### config.mk
export PLATFORM = ihp-sg13g2
export DESIGN_NAME = udp_txbuf_writer
export DESIGN_NICKNAME = d
export VERILOG_FILES = /design/src/rtl/udp_txbuf_writer.sv
export SDC_FILE = /design/constraint.sdc
export NUM_CORES = 1
export LEC_CHECK = 0
export BUFFER_PORTS_ARGS = -buffer_cell sg13g2_buf_2
export CAP_MARGIN = 20
export CORE_UTILIZATION = 35
export CTS_BUF_LIST = sg13g2_buf_4
export CTS_CLUSTER_DIAMETER = 60
export DETAILED_ROUTE_END_ITERATION = 7
export PLACE_DENSITY = 0.53
export SETUP_SLACK_MARGIN = 0.5
export SYNTH_ARGS = -nofsm -noshare
export SYNTH_HDL_FRONTEND = slang
export SYNTH_SLANG_ARGS = --single-unit
### constraint.sdc
create_clock -name clk -period 3.99 [get_ports clk]
set_clock_uncertainty 0.2 [all_clocks]
set_input_delay 0.798 -clock clk [delete_from_list [all_inputs] [get_ports clk]]
set_output_delay 0.798 -clock clk [all_outputs]
set_load 0.01 [all_outputs]
### src/rtl/udp_txbuf_writer.sv
// Purpose : CPU-side writer for the shared UDP TX buffer. Packs a byte-stream payload into
//           32-bit words (payload first), then writes the two header words and releases the buffer.
// Latency : each payload word is written the cycle after its 4th (or last) byte is accepted; header
//           words follow on consecutive cycles after the final payload word; release pulse one cycle later.
// Backpressure: s_hdr_ready only while idle; s_axis_tready follows cpu_grant in PAYLOAD (1 byte/cycle,
//           never stalls); a lost grant drains the rest of the datagram with tready held high.
//
// Ports:
//   clk, rst_n                     clock, asynchronous active-low reset
//   s_hdr_valid/ready              header handshake, with s_hdr_dest_ip (32b) and s_hdr_dest_port (16b)
//   s_axis_tdata/tvalid/tready/tlast  payload byte stream
//   cpu_grant                      level: TX buffer currently owned by the CPU side
//   cpu_rel                        1-cycle pulse handing the buffer to the ROS2 core
//   txbuf_addr/ce/we/wdata         buffer write port (word addressed)
//   busy                           high whenever a datagram is in progress
//   err_trunc, err_abort           1-cycle error pulses (payload too long / grant lost)
module udp_txbuf_writer #(
  parameter int AWIDTH    = 9,
  parameter int MAX_BYTES = 4 * ((1 << AWIDTH) - 2)
) (
  input  logic              clk,
  input  logic              rst_n,
  input  logic              s_hdr_valid,
  output logic              s_hdr_ready,
  input  logic [31:0]       s_hdr_dest_ip,
  input  logic [15:0]       s_hdr_dest_port,
  input  logic [7:0]        s_axis_tdata,
  input  logic              s_axis_tvalid,
  output logic              s_axis_tready,
  input  logic              s_axis_tlast,
  input  logic              cpu_grant,
  output logic              cpu_rel,
  output logic [AWIDTH-1:0] txbuf_addr,
  output logic              txbuf_ce,
  output logic              txbuf_we,
  output logic [31:0]       txbuf_wdata,
  output logic              busy,
  output logic              err_trunc,
  output logic              err_abort
);

  typedef struct packed {
    logic [31:0] ip;
    logic [15:0] port;
  } hdr_t;

  typedef enum logic [2:0] {
    S_IDLE,
    S_WAIT_GRANT,
    S_PAYLOAD,
    S_HDR0,
    S_HDR1,
    S_REL,
    S_DROP
  } state_t;

  localparam logic [15:0] MAX_LEN = 16'(MAX_BYTES);

  state_t            state;
  hdr_t              hdr;
  logic [15:0]       byte_cnt;   // payload bytes stored so far (becomes len)
  logic [AWIDTH-1:0] word_idx;   // payload words written so far
  logic [31:0]       pack;       // bytes of the word currently being assembled
  logic              trunc_seen; // err_trunc already reported for this datagram

  logic        byte_acc;
  logic        buf_full;
  logic [1:0]  lane;
  logic [31:0] lane_word;

  assign byte_acc = s_axis_tvalid & s_axis_tready;
  assign buf_full = (byte_cnt == MAX_LEN);
  assign lane     = byte_cnt[1:0];

  // Word as it will look once the incoming byte is merged. Lane 0 starts a
  // fresh word, so lanes above the last byte of a short word read as zero.
  always_comb begin
    lane_word = (lane == 2'd0) ? 32'd0 : pack;
    lane_word[{lane, 3'b000} +: 8] = s_axis_tdata;
  end

  always_ff @(posedge clk or negedge rst_n) begin
    if (!rst_n) begin
      state         <= S_IDLE;
      hdr           <= '0;
      byte_cnt      <= '0;
      word_idx      <= '0;
      pack          <= '0;
      trunc_seen    <= 1'b0;
      s_hdr_ready   <= 1'b0;
      s_axis_tready <= 1'b0;
      cpu_rel       <= 1'b0;
      txbuf_addr    <= '0;
      txbuf_ce      <= 1'b0;
      txbuf_we      <= 1'b0;
      txbuf_wdata   <= '0;
      busy          <= 1'b0;
      err_trunc     <= 1'b0;
      err_abort     <= 1'b0;
    end else begin
      // Pulse outputs default low; states below raise them for one cycle.
      txbuf_ce  <= 1'b0;
      txbuf_we  <= 1'b0;
      cpu_rel   <= 1'b0;
      err_trunc <= 1'b0;
      err_abort <= 1'b0;

      case (state)
        S_IDLE: begin
          if (s_hdr_valid && s_hdr_ready) begin
            hdr.ip      <= s_hdr_dest_ip;
            hdr.port    <= s_hdr_dest_port;
            byte_cnt    <= '0;
            word_idx    <= '0;
            pack        <= '0;
            trunc_seen  <= 1'b0;
            s_hdr_ready <= 1'b0;
            busy        <= 1'b1;
            state       <= S_WAIT_GRANT;
          end else begin
            s_hdr_ready <= 1'b1;
            busy        <= 1'b0;
          end
        end

        S_WAIT_GRANT: begin
          if (cpu_grant) begin
            s_axis_tready <= 1'b1;
            state         <= S_PAYLOAD;
          end
        end

        S_PAYLOAD: begin
          if (!cpu_grant) begin
            // Grant lost: nothing is written this cycle. A byte presented with
            // tready high is still consumed; if it was the last one the
            // datagram is over, otherwise drain the remainder.
            err_abort <= 1'b1;
            if (byte_acc && s_axis_tlast) begin
              s_axis_tready <= 1'b0;
              s_hdr_ready   <= 1'b1;
              busy          <= 1'b0;
              state         <= S_IDLE;
            end else begin
              s_axis_tready <= 1'b1;
              state         <= S_DROP;
            end
          end else if (byte_acc) begin
            if (!buf_full) begin
              pack     <= lane_word;
              byte_cnt <= byte_cnt + 16'd1;
              if (lane == 2'd3 || s_axis_tlast) begin
                txbuf_ce    <= 1'b1;
                txbuf_we    <= 1'b1;
                txbuf_addr  <= AWIDTH'(2) + word_idx;
                txbuf_wdata <= lane_word;
                word_idx    <= word_idx + AWIDTH'(1);
              end
            end else if (!trunc_seen) begin
              // Buffer full: bytes past capacity are dropped, reported once.
              err_trunc  <= 1'b1;
              trunc_seen <= 1'b1;
            end
            if (s_axis_tlast) begin
              s_axis_tready <= 1'b0;
              state         <= S_HDR0;
            end
          end
        end

        S_HDR0: begin
          if (!cpu_grant) begin
            err_abort   <= 1'b1;
            s_hdr_ready <= 1'b1;
            busy        <= 1'b0;
            state       <= S_IDLE;
          end else begin
            txbuf_ce    <= 1'b1;
            txbuf_we    <= 1'b1;
            txbuf_addr  <= AWIDTH'(0);
            txbuf_wdata <= hdr.ip;
            state       <= S_HDR1;
          end
        end

        S_HDR1: begin
          if (!cpu_grant) begin
            err_abort   <= 1'b1;
            s_hdr_ready <= 1'b1;
            busy        <= 1'b0;
            state       <= S_IDLE;
          end else begin
            txbuf_ce    <= 1'b1;
            txbuf_we    <= 1'b1;
            txbuf_addr  <= AWIDTH'(1);
            txbuf_wdata <= {hdr.port, byte_cnt};
            state       <= S_REL;
          end
        end

        S_REL: begin
          // Release appears the cycle after the last header write is on the
          // bus, so the core never sees the buffer before it is complete.
          cpu_rel     <= 1'b1;
          s_hdr_ready <= 1'b1;
          busy        <= 1'b0;
          state       <= S_IDLE;
        end

        S_DROP: begin
          if (byte_acc && s_axis_tlast) begin
            s_axis_tready <= 1'b0;
            s_hdr_ready   <= 1'b1;
            busy          <= 1'b0;
            state         <= S_IDLE;
          end
        end

        default: begin
          s_axis_tready <= 1'b0;
          busy          <= 1'b0;
          state         <= S_IDLE;
        end
      endcase
    end
  end

endmodule

* After elaboration in Yosys (flattened, before gate mapping)
Cells that the tools add are included.
Operators by class: $add $sub $neg 4, eq/ne operators 22, reductions and logical operators 20, muxes and demuxes 78, bitwise gates (word level) 3, shift operators 2
Operator list (count):
- $mux 32 | 11
- $mux 9 | 11
- $pmux 32 s3 | 1
- $mux 16 | 4
- $pmux 32 s2 | 1
- $bwmux 32 | 1
- $pmux 16 s2 | 1
- $shift 8x7->32 const A | 1
- $shiftx 8x7->32 | 1
- $mux 1 | 31
- $mux 3 | 9
- $pmux 9 s3 | 1
- $ne 2x2->1 const B | 12
- $reduce_and 5->1 | 4
- $pmux 3 s6 | 1
- $pmux 9 s2 | 1
- $add 16x1->16 const B | 1
- $eq 16x11->1 const B | 1
- $pmux 1 s5 | 2
- $add 2x9->9 const A | 1
- $add 9x1->9 const B | 1
- $eq 3x3->1 const B | 3
- $neg 5->7 | 1
- $reduce_and 7->1 | 1
- 21 further kinds | 27
Storage, ports and cells: input bits 62, register bits after elaboration 157, output and inout port bits 49, logic and storage cells 145

* Logic depth before layout (Yosys ltp)
Gate-level depths: netlist of run 1.
depth after elaboration 8, depth in mapped cells 11, mapped depth without buffers 5

* Worst setup path after synthesis of run 1
Ideal clock, no wire load.
path kind input -> register, start point input cpu_grant, end point register word_idx[8], arrival 1.713 ns, setup slack 1.955 ns, path buffers 2, library setup time 0.122 ns, stages 7, required time 3.668 ns, cell sequence buf_2 nand4_1 a21oi_1 nand3b_1 buf_1 nor4_1 mux2_1
Between the ends: word-level cells in the longest chain between the ends 2
RTL lines:
- from (decl) | RTL line 31 | input logic cpu_grant,
- $ne 2x2->1 (no source line)
- $reduce_and 6->1 (no source line)
- to (signal assigned) | RTL line 157 | word_idx <= word_idx + AWIDTH'(1);
- to (decl) | RTL line 62 | logic [AWIDTH-1:0] word_idx;
No other way between the ends. A chain may end at the register's enable or synchronous reset.

* Worst setup path after layout of run 1
start point register state[2], end point register txbuf_wdata[13]
Between the ends: word-level cells in the longest chain between the ends 3, elaborated cells between the ends (all ways) 12, classes of those cells eq/ne (9); mux (1); reduce/logical (2)
RTL lines:
- from (decl) | RTL line 59 | state_t state;
- from (signal assigned) | RTL line 84 | state <= S_IDLE;
- from (signal assigned) | RTL line 119 | state <= S_WAIT_GRANT;
- from (signal assigned) | RTL line 129 | state <= S_PAYLOAD;
- $eq 3x2->1 / $eq 3x3->1 (equally long branches) | RTL line 108 | case (state)
- $ne 2x2->1 (no source line) / $reduce_bool 3->1 (equally long branches)
- $reduce_and 7->1 (no source line)
- to (signal assigned) | RTL line 156 | txbuf_wdata <= lane_word;
- to (signal assigned) | RTL line 181 | txbuf_wdata <= hdr.ip;
- to (signal assigned) | RTL line 196 | txbuf_wdata <= {hdr.port, byte_cnt};
- to (decl) | RTL line 36 | output logic [31:0] txbuf_wdata,
Parallel ways exist; a longest one is shown, timed or not.

==> summary by stage, run 1 <==
Status
The run finished, with violations left. The checks that failed: max-fanout violations.

Setup path
The arrival time at the worst endpoint is between 2000 and 2500 ps. The setup path with the least slack is of type reg -> reg. STA classifies the critical path endpoint as a register. Data on the critical path is required at its endpoint by a little over 4000 ps. The maximum fanout along the worst path is 8.

The worst setup path is launched from a register.

Synthesis
By count the netlist is led by sg13g2_dfrbpq_1 (157), sg13g2_mux2_1 (146), sg13g2_nor2_1 (82), sg13g2_a22oi_1 (50), sg13g2_o21ai_1 (45). By area the synthesized netlist is led by sg13g2_dfrbpq_1 (54%), sg13g2_mux2_1 (19%), sg13g2_nor2_1 (4.2%). The post-synthesis net count is 787. The most used flip-flop cell after synthesis is sg13g2_dfrbpq_1. The area fraction of the dominant cell type after synthesis is 53.8%.

The post-synthesis sequential area ratio is a little over half. Synthesis handed over a netlist of roughly 730 instances. The cell area after synthesis is roughly 0.014 mm^2. For this run, the number of Yosys warnings is 1.

The number of distinct library cells after synthesis is 31. The most numerous cell in the Yosys netlist is sg13g2_dfrbpq_1. The top cell type by total area after synthesis is sg13g2_dfrbpq_1. Counting flops and latches in the post-synthesis netlist gives 157. Each instance of the synthesized netlist takes up on average 19.7 um^2.

CTS
The clock tree root buffer cell is sg13g2_buf_4. Gates resized during post-CTS repair numbered 0. The number of post-CTS setup repair buffers is 0. The number of clock buffers added by TritonCTS is between 40 and 50. The longest clock path from root to sink contains 3 buffers. The clock transition at the registers of the reported paths is approximately 40 ps. The maximum level of the CTS H-tree is 5. TritonCTS built the clock tree. The number of hold buffers added after CTS was 0.

The source-to-sink clock delay at the later pin of the worst-skew pair is 390 ps. Counting every sink on the clock net gives 157.

Die
between 100 and 150 I/O pins were placed. The initialized floorplan defines 53 standard-cell rows. The effective utilization at floorplan is about 35%. The height of the die is approximately 240 um. The floorplan core area is slightly above 0.04 mm^2. The total die area is ~0.056 mm^2. In this run the horizontal extent of the chip is 237 um. The flow inserted 0 tap cells.

Global route
Entering global routing, the biggest net connects 17 pins. The initial antenna violation count was 0. The wire length of the first global-routing pass is 44300 um.

After global routing the overflow that remains totals 0. The via count of the first global-routing pass was about 6300. Across every metal layer, demand over resource in global routing totals 6.96%.

Timing
The number of hold violations in the final report was 0. The worst-case setup margin in the final layout is 1650 ps. Setup violations remaining at the end of the flow were counted as 0. The max-slew violation total from the final report is 0. Timing would allow up to 427 MHz.

The worst max-slew margin expressed relative to the limit is between 80% and 90%. Counting I/O delays and the setup requirement, the final critical path takes about 2300 ps. After routing, the total negative slack on setup checks comes to 0 ps. The number of max-fanout violations in the final report is 1. The final cycle utilization of the critical path is about three fifths. The slew of the pin with the lowest slew margin is around 450 ps. Setup repair after global routing left no endpoint under its margin.

Hold path
The path class of the lowest-slack min-delay path is reg -> reg.

Drt
The final routed wire length divided by cell count is 31.9 um. The sum of Metal4 wire segment lengths after detailed routing is around 400 um. The number of DRC markers after the initial detailed-route iteration is 231. The post-detailed-route count of antenna-violating nets is 0.

The number of detailed-route iterations in the first pass is 5. The routed length on Metal3 is around 13000 um. The detailed-route vias per instance is 6.25. The final layout contains routed wiring with a total length of roughly 29000 um.

For this run, design rule violations remaining after detail routing come to 0. Across all layers, the routed design uses roughly 5700 vias. For this block, wires on Metal2 add up to approximately 15000 um.

Power and ir drop
The peak ir drop on the vdd network is 0.00470 V. The leakage power summed over all cells is about 1600 nW. In this run the power density over the cells is 327 mW/mm^2.

Cells and area
In the final layout, the share of cells above drive strength 1 is a little under a fifth. The net count of the finished layout is just under 1000. The final standard cell count with taps included and fillers excluded is 914.

Compared with the post-synthesis result, the final layout area differs by 12.0%. The repair_antennas step left the layout with diodes totalling 0. The filler cell count in the final layout is ~2500.

Placement
The final weighted congestion of routability-driven global placement is about 0.52. The half-perimeter wire length of the detailed placement result is 22700 um. The port buffer count is 110. The setup slack after placement is approximately 1400 ps. After detailed placement, the design holds a cell count of approximately 860.

Job
The tool flagged a number of max-cap violations equal to 0.
==> state kept, by name (all words and copies together), names as in the netlist <==
name,count
trunc_seen,1
pack,32
txbuf_wdata,32
state,3
hdr,48
err_abort,1
word_idx,9
err_trunc,1
txbuf_we,1
s_axis_tready,1
s_hdr_ready,1
txbuf_addr,9
busy,1
cpu_rel,1
byte_cnt,16
==> report_power, final <==
part	total [W]	internal [W]	switching, W
registers	0.00299	0.00280	0.000191
clock network	0.000847	0.000450	0.000395
logic	0.00140	0.000697	0.000703
total	0.00524	0.00395	0.00129
==> path summary, 6_finish.rpt <==
path	cells after the start	slack [ps]	endpoint	from
max	8	1650	txbuf_wdata[13]	state[2]
min	1	90	err_trunc	trunc_seen
max reg2reg	8	1650	txbuf_wdata[13]	state[2]
min reg2reg	1	90	err_trunc	trunc_seen
max in group asynchronous	5	2180	txbuf_wdata[9]	rst_n
min in group asynchronous	1	470	pack[18]	rst_n
==> routing by layer <==
| metal | vias to the layer above | global-route usage, % | part of all wire [%] |
|---|---|---|---|
| Metal1 | 3043 | - | - |
| Metal2 | 2608 | 16.7 | 53 |
| Metal3 | 60 | 11.6 | 46 |
| Metal4 | 0 | 0 | 1.4 |
| Metal5 | - | 0 | 0 |
==> layout make-up <==
cell class / instances / area (um^2) / share of cell area, %
sequential: 157 / 7690 / 48.1
multi-input combinational: 486 / 5810 / 36.3
timing repair buffer: 199 / 1660 / 10.4
clock buffer: 49 / 711 / 4.45
inverter: 20 / 109 / 0.680
clock inverter: 3 / 16.3 / 0.102
==> cells in the final DEF (no fill, tap or decap), types with 7 or more instances in the layout <==
master	Yosys	final
sg13g2_buf_4	7	50
sg13g2_nand4_1	8	8
sg13g2_a22oi_1	50	50
sg13g2_mux2_1	146	146
sg13g2_nand2_1	26	26
sg13g2_inv_1	20	23
sg13g2_nor3_1	15	15
sg13g2_nor4_1	7	7
sg13g2_nand3_1	11	11
sg13g2_buf_1	40	82
sg13g2_o21ai_1	45	45
sg13g2_nor2_1	82	82
sg13g2_a21oi_1	16	16
sg13g2_nand2b_1	12	12
sg13g2_and2_1	28	28
sg13g2_buf_2	9	116
sg13g2_dfrbpq_1	157	157
==> stage by stage <==
step | util (%) | instance area (um^2) | total power (W) | hold slack, ps
2_1_floorplan | - | 14300 | 0.00403 | 40.0
3_3_place_gp | 37.8 | 15300 | 0.00443 | 100
3_5_place_dp | 37.8 | 15300 | 0.00444 | 86.6
4_1_cts | 39.6 | 16000 | 0.00528 | 96.1
5_1_grt | 39.6 | 16000 | 0.00552 | 114
6_report | 39.6 | 16000 | 0.00524 | 87.9
==> cells by family after synthesis <==
logic type             after synthesis  share of synthesized area, %
AND/OR/NAND/NOR                    215                          13.1
multiplexers                       146                          18.5
XOR/XNOR                            10                          1.02
buffers and inverters               82                          5.52
flip-flops                         157                          53.8
AO/OA/AOI/OAI                      115                          8.04
==> critical path, stage by stage, from the launching register on <==
cell and delay (ps):
sg13g2_dfrbpq_1 260, sg13g2_inv_1 140, sg13g2_o21ai_1 400, sg13g2_a21oi_1 110
sg13g2_nor3_1 330, sg13g2_buf_4 240, sg13g2_buf_2 180, sg13g2_buf_2 190
sg13g2_mux2_1 180
No activity file was read; power rests on OpenSTA's default activity.
==> run 2, diff against run 1 <==
--- a/config.mk
+++ b/config.mk
@@ -5,6 +5,7 @@
 export SDC_FILE = /design/constraint.sdc
 export NUM_CORES = 1
 export LEC_CHECK = 0
+export ABC_AREA = 1
 export BUFFER_PORTS_ARGS = -buffer_cell sg13g2_buf_2
 export CAP_MARGIN = 20
 export CORE_UTILIZATION = 35
==> constraint.sdc (replaced) <==
create_clock -name clk -period 2.25 [get_ports clk]
set_clock_uncertainty 0.2 [all_clocks]
set_input_delay 0.45 -clock clk [delete_from_list [all_inputs] [get_ports clk]]
set_output_delay 0.45 -clock clk [all_outputs]
set_load 0.01 [all_outputs]
==> run 2 against run 1 <==
Against the previous run:
- the run still ends with max-fanout violations unresolved
- critical endpoint is now txbuf_addr[7]
- non-clock buffer count rose by 23
- highest routed layer unchanged
- fmax rose by 41%
- total power rose by 77%
- global-route usage is 0.14 points higher
- clock power is 76% higher
- critical path type unchanged
==> summary by stage, run 2 <==
Cells and area
Summing all flip-flop and latch instances after layout gives a little under 0.008 mm^2. Of the cells placed in the final design, the portion with a size suffix greater than 1 is roughly a quarter. In the final layout, the multi-input gates occupy about 0.0050 mm^2. The library cell used most frequently in the layout, excluding fill and tap cells, is sg13g2_dfrbpq_1. The final non-filler cell area is roughly 0.016 mm^2. The filler cell count in the final layout is roughly 2400. Compared with the post-synthesis result, the final layout area differs by 17.7%. The flip-flop count of the largest register, all copies and words added is 48. In the final layout, the registers with the most flip-flops are hdr (48), pack (32), txbuf_wdata (32). Leaving out fill and tap cells, the most frequent cells in the layout are sg13g2_dfrbpq_1 (156), sg13g2_buf_2 (131), sg13g2_o21ai_1 (93). The number of antenna diodes in the final layout is 0.

The number of nets in the layout is between 1000 and 1500. The register with the most flip-flops in the final layout is hdr.

Synthesis
In the synthesized netlist, the cells that appear most often are sg13g2_dfrbpq_1 (157), sg13g2_o21ai_1 (93), sg13g2_nand2_1 (89), sg13g2_mux2_1 (77). The most numerous cell in the Yosys netlist is sg13g2_dfrbpq_1. Each instance of the synthesized netlist takes up on average about 19 um^2. The cell count after synthesis is between 700 and 800. The post-synthesis net count is between 700 and 800. The number of synthesized register bits is between 150 and 200.

Yosys attributes the largest share of cell area to sg13g2_dfrbpq_1 (58%), sg13g2_mux2_1 (10%), sg13g2_o21ai_1 (6.3%). The cell area that synthesis handed to floorplanning was about 0.013 mm^2. The number of different library cells used by synthesis comes to 31. The top cell type by total area after synthesis is sg13g2_dfrbpq_1. Of the post-synthesis cell area, the dominant cell type holds slightly below 60%. In the synthesized netlist the dominant register cell turns out to be sg13g2_dfrbpq_1. For this run, the number of Yosys warnings is 1. Summing the sequential cell areas from Yosys gives about 58% of the chip area.

Setup path
Traced cell by cell, the critical path runs through inv_2 > nor3_2 > inv_2 > nor2_2 > a21oi_2 > nor3_2 > nand2_2 > buf_4 > nor2_2 > nand3b_1 > nand2_1. The slowest stage cell on the critical path is sg13g2_dfrbpq_1. The reg-to-reg setup timing slack is 600 ps. In this design, the stage delay of the slowest critical-path cell is 190 ps. For the worst setup path, the data required time is 2320 ps.

The worst setup path is launched from a register. The maximum fanout along the worst path is 7. The worst register-to-register path ends at txbuf_addr[7]. The critical path class is reg -> reg. The worst setup path is captured at a register. The beginning of the critical path is state[1]. At the worst endpoint, the arrival time is between 1500 and 2000 ps. The number of cells on the worst reg-to-reg path is 11.

In this run the critical register-to-register path is launched from state[1].

Drt
The wire length on Metal2 is 14400 um. In this run the remaining antenna-violating nets after routing total 0. For this block, the via count after detailed routing is a little under 6000. The final routed wire length divided by cell count is approximately 30 um. The total DRC errors in the routed layout is 0. The final routed wirelength across all metal layers is about 28000 um.

Before antenna repair, the detailed router went through 4 iterations. After detailed routing, the Metal3 layer carries approximately 13000 um of wire. In this run, the number of DRC markers left after iteration 0 of detailed routing was 304. The sum of Metal4 wire segment lengths after detailed routing is between 600 and 700 um. The uppermost metal layer occupied by signal nets is Metal4. Dividing the detail-routed via count by the number of cells gives approximately 6.1.

Job
The count of max-cap constraint violations is 0.

Timing
The max-slew violation total from the final report is 0. Setup repair after global routing could not meet its margin everywhere. Headroom to the max-slew limit came out at about nine tenths. The smallest clock period supported by the final layout is computed as between 1500 and 2000 ps.

The number of max-fanout violations in the final report is 1. After layout, the worst setup slack is just under 600 ps. The final total negative setup slack is 0 ps. Setup violations remaining at the end of the flow were counted as 0.

The maximum operating frequency is 604 MHz. The number of hold violations in the final report is 0. Of the available clock period, the critical path in the final layout requires about 74%.

At the pin with the least slew margin, the transition time is approximately 260 ps.

Global route
The largest net degree at the start of global routing is 17. The first global-routing pass estimated 42800 um of wire. The via count of the first global-routing pass was about 6200.

The overall fraction of global-route tracks in use is between 7 and 8%. The leftover overflow at the end of global routing is 0. The initial antenna violation count is 0.

Power and ir drop
The peak ir drop on the vdd network is roughly 0.0077 V. Power spread over the standard cell area amounts to 589 mW/mm^2. The total power draw is between 0.009 and 0.01 W. In this run the static leakage power is roughly 1400 nW.

Die
The total die area is approximately 0.053 mm^2. The die is 230 um wide. The floorplan core area is approximately 0.038 mm^2. The floorplan step set the die height to between 200 and 250 um. Pin placement for this block handled about 110 I/O pins. Row generation in the floorplan step produced a little over 50 rows. The number of well taps is 0.

The effective utilization at floorplan is 35.5%.

Hold path
The hold path depth is 2. For hold timing, the worst endpoint is hdr[37]. The hold path startpoint is s_hdr_dest_ip[21].

The path class of the tightest hold or removal check is in -> reg.

CTS
TritonCTS built the clock tree. The number of sinks on the clock net is 157. Clock tree synthesis selected as its root buffer the cell sg13g2_buf_4. The clock transition at the registers of the reported paths is 40 ps. At the later pin of the worst-skew pair, clock insertion delay measures just under 400 ps.

The deepest clock path buffer count is 3. The H-tree was split into 5 levels. The number of buffers added by the clock tree synthesis step is 49.

Placement
The count of buffers added on input and output ports is 110. Once placement finished, the instance area stood at 0.0146 mm^2. The half-perimeter wire length of the detailed placement result is 21900 um.

The setup slack after placement is about 280 ps. The final weighted congestion of routability-driven global placement is 0.541.

Status
The flow ran to the end, but the final reports show violations. The final reports fail on max-fanout violations.
run 2: cell count changes in the layout (fill, tap and decap cells not counted), moves of 9 or more:
cell,previous run,this run
sg13g2_and2_1,28,5
sg13g2_buf_2,116,131
sg13g2_inv_1,23,53
sg13g2_mux2_1,146,77
sg13g2_nand2_1,26,87
sg13g2_nand2_2,0,9
sg13g2_nor2_1,82,46
sg13g2_nor2_2,1,11
sg13g2_nor3_2,0,10
sg13g2_o21ai_1,45,93
run 2: worst max path at each step:
stage          cells after the start              end
2_1_floorplan                      9  txbuf_wdata[12]
3_3_place_gp                       9  txbuf_wdata[19]
3_5_place_dp                       9  txbuf_wdata[16]
4_1_cts                           12    txbuf_addr[7]
5_1_grt                           11    txbuf_addr[7]
6_report                          11    txbuf_addr[7]
run 2: final cells by class:
type | instances | area share [%]
Inverter | 58 | 2.13
Clock inverter | 3 | 0.104
Sequential cell | 157 | 49.0
Clock buffer | 49 | 4.53
Multi-Input combinational cell | 465 | 31.6
Timing Repair Buffer | 222 | 12.7
run 2: metrics by stage:
step	utilization, %	std cells	hold slack [ps]
floorplan	-	720	35.2
global route	41.8	954	2.84
detailed placement	39.0	879	81.0
global placement	39.0	879	76.7
finish	41.8	954	52.6
CTS	41.1	934	21.9
run 2: what timing repair did:
action                                  CTS  global route
gates resized for setup                  13            17
hold buffers                              0             7
cloned                                    0             0
setup buffers                             3            13
endpoints found under the setup margin   59            76
pin swaps                                 2             6
endpoints found under the hold margin     0             7
run 2: per-layer routing:
metal | global-route usage (%) | vias up
Metal5 | 0 | -
Metal4 | 0.116 | 0
Metal3 | 12.0 | 103
Metal2 | 16.7 | 2633
Metal1 | - | 3061
run 2: kinds of logic (layout without fill, tap and decap cells):
logic type             count (synthesis)  in the layout  synth area share [%]
multiplexers                          77             77                  10.5
XOR/XNOR                               4              4                 0.435
AO/OA/AOI/OAI                        161            161                  11.9
AND/OR/NAND/NOR                      223            223                  14.1
buffers and inverters                 98            332                  5.44
flip-flops                           157            157                  57.7
run 2: worst max-delay path: cells and delay by family, from the launching register on:
family | cells | cell delay [ps]
simple gates | 7 | 770
buf+inv | 3 | 290
compound gates | 1 | 70
flops | 1 | 190
run 2: power breakdown:
part | switching, W | total (W) | internal [W]
Clock | 0.000688 | 0.00149 | 0.000798
Combinational | 0.00127 | 0.00240 | 0.00113
Sequential | 0.000338 | 0.00537 | 0.00503
Total | 0.00230 | 0.00926 | 0.00696
